[config.mk]
export PLATFORM = ihp-sg13g2
export DESIGN_NAME = ex_alu1_writeback_receiver
export DESIGN_NICKNAME = d
export VERILOG_FILES = /design/src/rtl/ex_alu1_writeback_receiver.sv
export SDC_FILE = /design/constraint.sdc
export NUM_CORES = 1
export LEC_CHECK = 0
export BUFFER_PORTS_ARGS = -buffer_cell sg13g2_buf_2
export CAP_MARGIN = 20
export CELL_PAD_IN_SITES_DETAIL_PLACEMENT = 0
export CELL_PAD_IN_SITES_GLOBAL_PLACEMENT = 1
export CORE_ASPECT_RATIO = 1.75
export CORE_MARGIN = 20
export CORE_UTILIZATION = 57
export CTS_BUF_LIST = sg13g2_buf_4 sg13g2_buf_8
export DETAILED_ROUTE_END_ITERATION = 10
export PLACE_DENSITY_LB_ADDON = 0.2
export SLEW_MARGIN = 20
export SYNTH_ARGS = -nofsm -noshare
export SYNTH_HDL_FRONTEND = slang
export SYNTH_SLANG_ARGS = --single-unit
[constraint.sdc]
create_clock -name iCLOCK -period 20.6 [get_ports iCLOCK]
set_input_delay 4.12 -clock iCLOCK [delete_from_list [all_inputs] [get_ports iCLOCK]]
set_output_delay 4.12 -clock iCLOCK [all_outputs]
set_load 0.02 [all_outputs]
[src/rtl/ex_alu1_writeback_receiver.sv]
// ALU1 writeback receiver. It buffers every execute-port result beat in a FIFO and drains one
// per cycle into the register/flag write ports and the commit-done notify.
module ex_alu1_writeback_receiver #(
  parameter int unsigned DEPTH   = 8,
  parameter int unsigned DEPTH_N = 3
) (
  input  logic               iCLOCK,
  input  logic               iRESET,
  input  logic               iFREE_EX,
  input  logic               iEX_ALU1_VALID,
  input  logic [5:0]         iEX_ALU1_COMMIT_TAG,
  input  logic               iEX_ALU1_SYSREG,
  input  logic [5:0]         iEX_ALU1_DESTINATION_REGNAME,
  input  logic               iEX_ALU1_WRITEBACK,
  input  logic [31:0]        iEX_ALU1_DATA,
  input  logic [4:0]         iEX_ALU1_FLAG,
  input  logic               iEX_ALU1_FLAGS_WRITEBACK,
  input  logic [3:0]         iEX_ALU1_FLAGS_REGNAME,
  output logic               oWB_VALID,
  input  logic               iWB_BUSY,
  output logic               oWB_GPR_WR,
  output logic               oWB_SPR_WR,
  output logic [5:0]         oWB_REGNAME,
  output logic [31:0]        oWB_DATA,
  output logic               oWB_FLAG_WR,
  output logic [3:0]         oWB_FLAGS_REGNAME,
  output logic [4:0]         oWB_FLAG,
  output logic               oCOMMIT_DONE,
  output logic [5:0]         oCOMMIT_TAG,
  output logic [DEPTH_N:0]   oCOUNT,
  output logic               oOVERFLOW
);

  typedef struct packed {
    logic [5:0]  tag;
    logic        sysreg;
    logic [5:0]  regname;
    logic        writeback;
    logic [31:0] data;
    logic [4:0]  flag;
    logic        flags_writeback;
    logic [3:0]  flags_regname;
  } entry_t;

  localparam logic [DEPTH_N-1:0] PtrOne    = {{(DEPTH_N-1){1'b0}}, 1'b1};
  localparam logic [DEPTH_N:0]   CountOne  = {{DEPTH_N{1'b0}}, 1'b1};
  localparam logic [DEPTH_N:0]   CountFull = DEPTH[DEPTH_N:0];

  entry_t               mem_q [DEPTH];
  logic [DEPTH_N-1:0]   wr_ptr_q, wr_ptr_d, rd_ptr_q, rd_ptr_d;
  logic [DEPTH_N:0]     count_q, count_d;
  logic                 done_q, done_d, ovf_q, ovf_d;
  logic [5:0]           tag_q, tag_d;
  logic                 full, wb_valid, push, pop;
  entry_t               head, in_entry;

  assign in_entry = '{
    tag:             iEX_ALU1_COMMIT_TAG,
    sysreg:          iEX_ALU1_SYSREG,
    regname:         iEX_ALU1_DESTINATION_REGNAME,
    writeback:       iEX_ALU1_WRITEBACK,
    data:            iEX_ALU1_DATA,
    flag:            iEX_ALU1_FLAG,
    flags_writeback: iEX_ALU1_FLAGS_WRITEBACK,
    flags_regname:   iEX_ALU1_FLAGS_REGNAME
  };

  assign head     = mem_q[rd_ptr_q];
  assign full     = (count_q == CountFull);
  assign wb_valid = (count_q != '0);
  assign pop      = wb_valid && !iWB_BUSY && !iFREE_EX;
  // A full FIFO still accepts a beat when the head retires in the same cycle.
  assign push     = iEX_ALU1_VALID && !iFREE_EX && (!full || pop);

  always_comb begin
    wr_ptr_d = wr_ptr_q;
    rd_ptr_d = rd_ptr_q;
    count_d  = count_q;
    done_d   = 1'b0;
    tag_d    = tag_q;
    ovf_d    = ovf_q;
    if (iFREE_EX) begin
      wr_ptr_d = '0;
      rd_ptr_d = '0;
      count_d  = '0;
      ovf_d    = 1'b0;
    end else begin
      done_d = pop;
      if (pop) begin
        tag_d    = head.tag;
        rd_ptr_d = rd_ptr_q + PtrOne;
      end
      if (push) wr_ptr_d = wr_ptr_q + PtrOne;
      if (push && !pop) count_d = count_q + CountOne;
      else if (pop && !push) count_d = count_q - CountOne;
      if (iEX_ALU1_VALID && full && !pop) ovf_d = 1'b1;
    end
  end

  always_ff @(posedge iCLOCK or posedge iRESET) begin
    if (iRESET) begin
      wr_ptr_q <= '0;
      rd_ptr_q <= '0;
      count_q  <= '0;
      done_q   <= 1'b0;
      tag_q    <= '0;
      ovf_q    <= 1'b0;
    end else begin
      wr_ptr_q <= wr_ptr_d;
      rd_ptr_q <= rd_ptr_d;
      count_q  <= count_d;
      done_q   <= done_d;
      tag_q    <= tag_d;
      ovf_q    <= ovf_d;
    end
  end

  always_ff @(posedge iCLOCK or posedge iRESET) begin
    if (iRESET) begin
      for (int i = 0; i < DEPTH; i++) mem_q[i] <= '0;
    end else if (push) begin
      mem_q[wr_ptr_q] <= in_entry;
    end
  end

  // Head fields come straight from storage, gated so the port reads all-zero when empty.
  assign oWB_VALID         = wb_valid;
  assign oWB_GPR_WR        = wb_valid && !head.sysreg && head.writeback;
  assign oWB_SPR_WR        = wb_valid && head.sysreg && head.writeback;
  assign oWB_REGNAME       = head.regname & {6{wb_valid}};
  assign oWB_DATA          = head.data & {32{wb_valid}};
  assign oWB_FLAG_WR       = wb_valid && head.flags_writeback;
  assign oWB_FLAGS_REGNAME = head.flags_regname & {4{wb_valid}};
  assign oWB_FLAG          = head.flag & {5{wb_valid}};
  assign oCOMMIT_DONE      = done_q;
  assign oCOMMIT_TAG       = tag_q;
  assign oCOUNT            = count_q;
  assign oOVERFLOW         = ovf_q;

endmodule
==> results.md, run 1 <==
- Status: complete, but fails checks
- Failing checks: max-fanout violations
- Initial antenna violation count: 0
- CTS resizes: 0
- CTS Root Buffer Type: buf_8
- Clock latency on the worst-skew pair: 350 ps
- Period utilization: 32.86%
- FF-to-FF End: mem_q[207]
- Worst Path Arrival: 2650 ps
- # IOs: 124
- DR vias: 12.30k
- Clk buf depth: 3
- Post-CTS Setup Repair Bufs: 0
- Vias in the first global route: 13.74k
- Worst reg2reg startpoint: oCOUNT[0]
- Layout Utilization: 59.93%
- Max-fanout violation count: 1
- Placeable Area: 69940 µm²
- Clock sinks: 466
- Hold-fix buffers, CTS: 0
- Reg2reg setup slack: 17780 ps
- Synthesized area: 40450 µm²
- Fin cells: 1689
- Fin Clk Skew: 7.383 ps
- Setup TNS: 0 ps
- Grt total ovfl: 0
- 1st-iter DRT viols: 429
- Rows: 92
- CTS tree: built
- Yosys reg bits: 466
- DR vias/cell: 7.284
- Pleak: 2026 nW
- Cell count after synthesis: 1444
- Path depth of the worst reg2reg path: 10
- Reported max-cap violation count: 0
- Initial Utilization: 57.84%
- # port buffers: 123
- First-pass GRT wire length: 107100 µm
- Hold crit path type: reg2reg
- Pin count of the biggest net entering global routing: 17
- Share of the synthesized area in the top cell type: 56.43%
- Yosys warns: 1
- Hold Path End: oOVERFLOW
- Cells on Worst Hold Path: 2
- Die X-Extent: 241.4 µm
- CP Capture Type: output pin
- WS Path Type: reg2out
- Register area share after synthesis: 56.43%
- PD cells: 56.33 nW/µm²
- Share of cells above drive strength 1: 12.73%
- RSZ-0062 raised after global routing: false
- Distinct cells, synth: 29
- Chip Height: 392.4 µm
- Clk pin slew, worst setup/hold paths: 30 ps
- Number of routed nets with antenna violations: 0
- Syn nets: 1505
- Hold Crit Start: oOVERFLOW
- Most frequent cells in the layout: dfrbpq_1, mux2_1, buf_1
- Critical-path maximum fanout: 8
- RePlAce Congestion: 0.5024
- Routed WL: 70390 µm
- Placed Instances: 1607
- N_diodes: 0
- Area grow syn2layout: 3.620%
- DRC viols: 0
- Fin Hold WS: 285.6 ps
- Final Hold Fails: 0
- TritonCTS Buffers: 76
- CP startpoint: rd_ptr_q[1]
- Crit path launch type: register
- Synth area leaders: dfrbpq_1, mux2_1, mux4_1, buf_16, nand2_1
- Worst slew pin tran: 478.9 ps
- Setup Viol. Count Final: 0
- DP HPWL: 51090 µm
- FMAX: 147.7 MHz
- GRT Overall Usage: 9.781%
- Slew HR: 80.90%
- Mean area per synthesized cell: 28.02 µm²
- Drt wl/cell: 41.67 µm
- Area of the die: 94720 µm²
- Drt pass-1 iters: 6
- Tmin final: 6769 ps
- Slew Viols, Final: 0
- H-tree Lvls: 4
- Dominant cell type by area after synthesis: dfrbpq_1
- Max VDD drop: 1.000 mV
- Req. time, crit path: 16480 ps
- Tapcells inserted: 0
- Commonest non-fill, non-tap cell in the layout: dfrbpq_1
- Layout net count: 1746
==> sequential cells by signal, indices dropped and copies added, names as in the netlist <==
| name | cells |
|---|---|
| wr_ptr_q | 3 |
| oCOUNT | 4 |
| oCOMMIT_TAG | 6 |
| oCOMMIT_DONE | 1 |
| oOVERFLOW | 1 |
| rd_ptr_q | 3 |
| mem_q | 448 |
==> stage by stage <==
step	total power, W	worst slack (ps)	cell area, µm²
floorplan	0.001787	8442	40450
global placement	0.001849	14000	39990
detailed placement	0.001858	13920	39990
CTS	0.002369	13740	41920
global route	0.002433	13580	41920
finish	0.002361	13830	41920
==> critical path, stage by stage, from the launching register on <==
cell and delay (ps):
dfrbpq_1 200, buf_1 240, buf_1 290, buf_1 290
buf_1 340, buf_1 370, mux4_1 310, nand2_1 40
a21oi_1 100, buf_2 120
==> cell usage after synthesis <==
master	n
dfrbpq_1	466
mux2_1	450
mux4_1	112
nand2_1	102
buf_1	77
a21oi_1	66
buf_16	40
buf_2	19
nor2_1	17
buf_4	16
o21ai_1	13
buf_8	12
inv_1	9
nor2_2	8
and2_1	7
nand3_1	5
nor2b_1	4
a21o_1	3
or3_1	3
xnor2_1	3
nand3b_1	2
nor4_1	2
or2_1	2
a221oi_1	1
and3_1	1
nand4_1	1
nor3_1	1
nor3_2	1
nor4_2	1
==> kinds of logic after synthesis <==
family | after synthesis | share of synthesized area [%]
AO/OA/AOI/OAI | 83 | 1.902
XOR/XNOR | 3 | 0.1076
buffers and inverters | 173 | 7.687
flip-flops | 466 | 56.43
multiplexers | 562 | 30.73
AND/OR/NAND/NOR | 157 | 3.140
==> worst max path at each step <==
stage / to / slack (ps) / depth (start not counted)
2_1_floorplan: mem_q[0] / 8440 / 1
3_3_place_gp: mem_q[207] / 14000 / 10
3_5_place_dp: mem_q[170] / 13920 / 10
4_1_cts: oWB_FLAG[0] / 13740 / 9
5_1_grt: oWB_FLAGS_REGNAME[2] / 13580 / 9
6_report: oWB_FLAGS_REGNAME[1] / 13830 / 9
==> cell type report <==
| type | count | area [µm²] |
|---|---|---|
| clock buffers | 81 | 1911 |
| clock inverters | 1 | 18.14 |
| fillers | 3288 | 28020 |
| inverters | 9 | 48.99 |
| multi-input cells | 805 | 14520 |
| flip-flops and latches | 466 | 22830 |
| repair buffers | 327 | 2596 |
==> where the power goes <==
group          internal (W)  switching [W]
combinational      0.000206       0.000161
sequential          0.00142      0.0000523
clock              0.000290       0.000227
total               0.00192       0.000440
==> layer usage <==
metal	wire length, µm	share of wire [%]	track usage [%]
Metal2	37760	54	24.45
Metal3	31700	45	15.57
Metal4	929	1.3	0
Metal5	0	0	0
Note: power is estimated with default switching activity, not from simulation.
==> inputs of run 2 (changes only) <==
--- a/config.mk
+++ b/config.mk
@@ -11,7 +11,7 @@
 export CELL_PAD_IN_SITES_GLOBAL_PLACEMENT = 1
 export CORE_ASPECT_RATIO = 1.75
 export CORE_MARGIN = 20
-export CORE_UTILIZATION = 57
+export CORE_UTILIZATION = 54
 export CTS_BUF_LIST = sg13g2_buf_4 sg13g2_buf_8
 export DETAILED_ROUTE_END_ITERATION = 10
 export PLACE_DENSITY_LB_ADDON = 0.2
==> constraint.sdc (replaced) <==
create_clock -name iCLOCK -period 6.25 [get_ports iCLOCK]
set_input_delay 1.25 -clock iCLOCK [delete_from_list [all_inputs] [get_ports iCLOCK]]
set_output_delay 1.25 -clock iCLOCK [all_outputs]
set_load 0.02 [all_outputs]
==> run 2 against run 1 <==
  * The flow still finishes with violations (max-fanout violations)
  * Wire length grew 0.96%
  * Total power grew to 3.3 times the previous value
  * Clock-buffer cell count is the same
  * Clock skew is essentially flat
  * Hold slack gained 8.5 ps
  * First-iteration DRC count grew 14%
  * Utilization shrank 3.3 points
  * Clock power grew to 3.3 times the previous value
  * Non-clock buffer count grew 8
  * Sequential power grew to 3.3 times the previous value
  * Combinational power grew to 3.3 times the previous value
  * Largest power group unchanged
==> results.md, run 2 (same netlist as run 1, synthesis figures left out) <==
- Post-CTS Setup Repair Bufs: 0
- Share of cells above drive strength 1: 12.73%
- Status: complete, but fails checks
- Initial Utilization: 54.58%
- WL Metal2: 38330 µm
- Layout net count: 1754
- Pre-CTS setup slack: 2874 ps
- DRC viols: 0
- CP cell instances: buf_1, buf_1, buf_1, buf_1, mux4_1, nand2_1, a21oi_1, buf_2
- Slew HR: 74.58%
- RePlAce Congestion: 0.4957
- Pleak: 2285 nW
- Max VDD drop: 2.675 mV
- Metal4 routed wirelength: 524 µm
- CTS tree: built
- Area of the die: 99270 µm²
- Chip Height: 402.1 µm
- Metal3 WL: 32210 µm
- Reg with most FFs: mem_q
- Critical-path maximum fanout: 7
- Worst reg2reg startpoint: oCOUNT[2]
- Drt wl/cell: 41.88 µm
- Grt total ovfl: 0
- Total power: 0.007777 W
- Reported max-cap violation count: 0
- Hold-fix buffers, CTS: 0
- Rows: 95
- Crit path launch type: register
- CTS resizes: 0
- PD cells: 185.3 nW/µm²
- Setup Viol. Count Final: 0
- Placeable Area: 74120 µm²
- Tapcells inserted: 0
- Crit. path cell count: 8
- FF-to-FF End: mem_q[5]
- WP buf/inv: 5
- Area grow syn2layout: 3.768%
- Drt pass-1 iters: 4
- FMAX: 278.5 MHz
- Worst Path Arrival: 2340 ps
- H-tree Lvls: 4
- DP HPWL: 51750 µm
- Setup TNS: 0 ps
- Slew Viols, Final: 0
- Hold crit path type: reg2reg
- Initial antenna violation count: 0
- Number of routed nets with antenna violations: 0
- Fin Hold WS: 294.1 ps
- # port buffers: 123
- # IOs: 124
- Max-fanout violation count: 1
- Worst setup endpoint: oWB_DATA[9]
- TritonCTS Buffers: 76
- First-pass GRT wire length: 108000 µm
- CTS Root Buffer Type: buf_8
- Layout Utilization: 56.64%
- Commonest non-fill, non-tap cell in the layout: dfrbpq_1
- N_diodes: 0
- 1st-iter DRT viols: 490
- Clock sinks: 466
- Clock latency on the worst-skew pair: 340 ps
- GRT Overall Usage: 9.479%
- CP max-delay cell: buf_1
- CP delay by family, top: buffers and inverters
- Final Hold Fails: 0
- Reg2reg setup slack: 4020 ps
- Final worst setup slack: 2659 ps
- Failing checks: max-fanout violations
- Largest register FFs: 448
- Clk buf depth: 3
- Req. time, crit path: 5000 ps
- RSZ-0062 raised after global routing: false
- CP Capture Type: output pin
- Pin count of the biggest net entering global routing: 17
- Fin Clk Skew: 6.956 ps
- Most used cell, CP: buf_1
- DR vias: 12.20k
- Die X-Extent: 246.9 µm
- WS Path Type: reg2out
- CP startpoint: rd_ptr_q[0]
- Clk pin slew, worst setup/hold paths: 30 ps
- Path depth of the worst reg2reg path: 7
- Period utilization: 57.46%
- Biggest cell delay along the critical path: 350 ps
- Worst slew pin tran: 637.3 ps
- Tmin final: 3591 ps
- Vias in the first global route: 13.79k
- Most frequent cells in the layout: dfrbpq_1, mux2_1, buf_1
- DR vias/cell: 7.190
- Routed WL: 71060 µm
## run 2: cell type report
| cell class | count | area [µm²] |
|---|---|---|
| clock buffers | 81 | 1911 |
| multi-input cells | 805 | 14520 |
| flip-flops and latches | 466 | 22830 |
| fillers | 3612 | 32140 |
| inverters | 9 | 50.80 |
| repair buffers | 335 | 2654 |
| clock inverters | 1 | 18.14 |
## run 2: worst min path at each step
stage,from,endpoint,cells past startpoint
after floorplan,mem_q[336],mem_q[336],1
after global placement,oOVERFLOW,oOVERFLOW,2
after detailed placement,oOVERFLOW,oOVERFLOW,2
after CTS,oOVERFLOW,oOVERFLOW,2
after global routing,oOVERFLOW,oOVERFLOW,2
final,oOVERFLOW,oOVERFLOW,2
## run 2: where the power goes
| group | total [W] | internal (W) | switching [W] |
|---|---|---|---|
| registers | 0.00486 | 0.00469 | 0.000171 |
| clock network | 0.00171 | 0.000956 | 0.000750 |
| logic | 0.00121 | 0.000682 | 0.000528 |
| total | 0.00778 | 0.00633 | 0.00145 |
## run 2: worst register-to-register path: cells and delay by family, from the launching register on
family / cells / stage delay [ps]
compound gates: 1 / 210
simple gates: 2 / 480
buf+inv: 3 / 920
mux: 1 / 220
flops: 1 / 280
## run 2: per-layer routing
layer | global-route usage, % | vias to the layer above | share of wire [%]
Metal5 | 0 | - | 0
Metal3 | 15.10 | 75 | 45
Metal1 | - | 6208 | -
Metal4 | 0.1055 | 0 | 0.74
Metal2 | 23.64 | 5918 | 54
## run 2: through the flow
step           cells  area, µm²
3_5_place_dp    1615      40050
5_1_grt         1697      41980
3_3_place_gp    1615      40050
2_1_floorplan   1444      40460
4_1_cts         1697      41980
6_report        1697      41980
==> inputs of run 3 (changes only) <==
--- a/config.mk
+++ b/config.mk
@@ -5,13 +5,14 @@
 export SDC_FILE = /design/constraint.sdc
 export NUM_CORES = 1
 export LEC_CHECK = 0
+export ABC_AREA = 1
 export BUFFER_PORTS_ARGS = -buffer_cell sg13g2_buf_2
 export CAP_MARGIN = 20
 export CELL_PAD_IN_SITES_DETAIL_PLACEMENT = 0
 export CELL_PAD_IN_SITES_GLOBAL_PLACEMENT = 1
 export CORE_ASPECT_RATIO = 1.75
 export CORE_MARGIN = 20
-export CORE_UTILIZATION = 54
+export CORE_UTILIZATION = 45
 export CTS_BUF_LIST = sg13g2_buf_4 sg13g2_buf_8
 export DETAILED_ROUTE_END_ITERATION = 10
 export PLACE_DENSITY_LB_ADDON = 0.2
==> constraint.sdc (replaced) <==
create_clock -name iCLOCK -period 3.05 [get_ports iCLOCK]
set_input_delay 0.61 -clock iCLOCK [delete_from_list [all_inputs] [get_ports iCLOCK]]
set_output_delay 0.61 -clock iCLOCK [all_outputs]
set_load 0.02 [all_outputs]
==> run 3 against run 2 <==
  * The flow still finishes with violations (max-fanout violations)
  * Area after synthesis is 1.9% lower
  * Global-route usage up 0.31 points
  * Clock-buffer cell count stayed put
  * Non-clock buffer count grew 152
  * Hold slack got worse by 9.0 ps
  * Combinational power rose to 3.4 times the previous value
  * Sequential share of layout area decreased by 1.7 points
  * Critical path depth increased by 3
  * Synthesized cell count increased by 65%
  * Clock skew up 2.7 ps
  * Die area is 15% higher
  * Critical path type unchanged
  * Highest routed layer is now Metal5
==> results.md, run 3 <==
- Status: complete, but fails checks
- Failing checks: max-fanout violations
- Total power: 0.01787 W
- Pin count of the biggest net entering global routing: 17
- Dominant cell type by area after synthesis: dfrbpq_1
- WS Path Type: reg2out
- WP buf/inv: 7
- 1st-iter DRT viols: 895
- GRT Overall Usage: 9.787%
- DR vias: 18.19k
- CTS tree: built
- Area share of and/or/nand/nor cells after synthesis: 22.36%
- Post-CTS Setup Repair Bufs: 0
- Synth area leaders: dfrbpq_1, o21ai_1, nand2_1, nand3_1, nand2b_1
- Clock latency on the worst-skew pair: 350 ps
- Vias in the first global route: 18.37k
- Seq. cell area: 22830 µm²
- Clk buf depth: 3
- Max-fanout violation count: 1
- Area grow syn2layout: 9.129%
- Largest register FFs: 448
- Pleak: 2940 nW
- Cell count after synthesis: 2379
- Synthesized area: 39690 µm²
- DP HPWL: 65180 µm
- Primary FF master, synth: dfrbpq_1
- Req. time, crit path: 2440 ps
- Footprint of the multi-input gates: 14290 µm²
- Fin Hold WS: 285.1 ps
- Synth cell count leaders: nand2_1, dfrbpq_1, o21ai_1
- RSZ-0062 raised after global routing: false
- Tapcells inserted: 0
- Register area share after synthesis: 57.52%
- H-tree Lvls: 4
- Main combinational cell family by area after synthesis: simple AND/OR/NAND/NOR gates
- Syn nets: 2440
- Yosys reg bits: 466
- Grt total ovfl: 0
- Placeable Area: 87270 µm²
- Reported max-cap violation count: 0
- Worst slew pin tran: 669.0 ps
- Post-synthesis mux area share: 0%
- Period utilization: 84.69%
- First-pass GRT wire length: 131800 µm
- FMAX: 387.2 MHz
- Most frequent cells in the layout: nand2_1, dfrbpq_1, o21ai_1
- Fin Clk Skew: 9.658 ps
- DRC viols: 0
- Yosys warns: 1
- Clk pin slew, worst setup/hold paths: 30 ps
- Most used cell, CP: buf_1
- Worst Path Arrival: 1970 ps
- Setup Viol. Count Final: 0
- N_diodes: 0
- Post-synthesis compound-gate area fraction: 13.59%
- Slew Viols, Final: 0
- Final Hold Fails: 0
- Mean area per synthesized cell: 16.68 µm²
- Die X-Extent: 264.5 µm
- CP max-delay cell: dfrbpq_1
- Share of cells above drive strength 1: 8.926%
- Number of routed nets with antenna violations: 0
- Drt wl/cell: 31.30 µm
- Layout Utilization: 49.63%
- CTS resizes: 0
- Initial Utilization: 45.48%
- TritonCTS Buffers: 76
- Reg with most FFs: mem_q
- Setup TNS: 0 ps
- CP Capture Type: output pin
- Routed WL: 86270 µm
- RePlAce Congestion: 0.4992
- Placed Instances: 2674
- Tmin final: 2583 ps
- PD cells: 412.7 nW/µm²
- Fin cells: 2756
- Slew HR: 73.32%
- Clock sinks: 466
- Share of the synthesized area in the top cell type: 57.52%
- Distinct cells, synth: 26
- CTS Root Buffer Type: buf_8
- Most frequent cell after synthesis: nand2_1
- Chip Height: 432.9 µm
- Critical-path maximum fanout: 8
- Max VDD drop: 7.545 mV
- Biggest cell delay along the critical path: 210 ps
- Hold crit path type: reg2reg
- Crit path launch type: register
- DR vias/cell: 6.601
- CP cell instances: buf_1, buf_1, buf_1, buf_1, buf_1, buf_1, nand2b_1, nand3_1, nand3_1, and3_1, buf_2
- Layout net count: 2813
- Fill count: 5158
- Post-synthesis xor/xnor area fraction: 0.03657%
- # IOs: 124
- Drt pass-1 iters: 5
- Area of the die: 114500 µm²
- Initial antenna violation count: 0
- CP delay by family, top: buffers and inverters
- Hold-fix buffers, CTS: 0
- Commonest non-fill, non-tap cell in the layout: nand2_1
- # port buffers: 123
- Rows: 103
==> run 3: cell types whose count changed in the layout (fill, tap and decap cells not counted), moves of 17 or more <==
cell	before	now
and3_1	1	49
a22oi_1	0	56
o21ai_1	13	459
inv_1	8	76
mux4_1	112	0
nand2b_1	0	227
nand2_1	102	520
buf_2	123	140
mux2_1	450	0
nand3_1	5	240
buf_1	212	344
==> run 3: worst paths after layout <==
path / from / end / slack [ps] / cells after the start
worst max register to register: oCOUNT[0] / mem_q[108] / 1140 / 8
worst max-delay path: rd_ptr_q[0] / oWB_DATA[25] / 470 / 11
min in group asynchronous: iRESET / mem_q[364] / 530 / 2
max in group asynchronous: iRESET / mem_q[401] / 1560 / 6
worst min register to register: mem_q[223] / mem_q[223] / 290 / 2
worst min-delay path: mem_q[223] / mem_q[223] / 290 / 2
==> run 3: final cells by class <==
class / instances / share of cell area [%]
clock buffers: 81 / 4.411
repair buffers: 487 / 8.818
inverters: 80 / 1.039
clock inverters: 1 / 0.04189
flip-flops and latches: 466 / 52.71
multi-input cells: 1641 / 32.98
==> run 3: kinds of logic after synthesis <==
| family | count (synthesis) |
|---|---|
| compound gates | 580 |
| xor+xnor | 1 |
| buf+inv | 272 |
| flops | 466 |
| simple gates | 1060 |
==> run 3: stage by stage <==
stage / worst slack (ps) / cell area (µm²)
6_report: 467.0 / 43310
5_1_grt: 210.6 / 43310
4_1_cts: 415.4 / 43310
3_5_place_dp: 599.1 / 41380
3_3_place_gp: 603.9 / 41380
2_1_floorplan: 228.5 / 39700
==> run 3: tightest hold or removal path, delay by kind of cell, from the launching register on <==
family          cells  cell delay (ps)
compound gates      1               40
flops               1              170
simple gates        1               40
==> run 3: metal layers <==
| metal | vias to the layer above | GRT usage [%] | wire [µm] |
|---|---|---|---|
| Metal1 | 9119 | - | - |
| Metal2 | 8737 | 25.43 | 48000 |
| Metal3 | 331 | 14.63 | 35880 |
| Metal4 | 4 | 0.1037 | 2365 |
| Metal5 | - | 0 | 23 |
==> run 3: power by group <==
group | total (W) | switching (W) | internal [W]
Combinational | 0.00407 | 0.00243 | 0.00163
Clock | 0.00357 | 0.00160 | 0.00196
Sequential | 0.0102 | 0.000391 | 0.00985
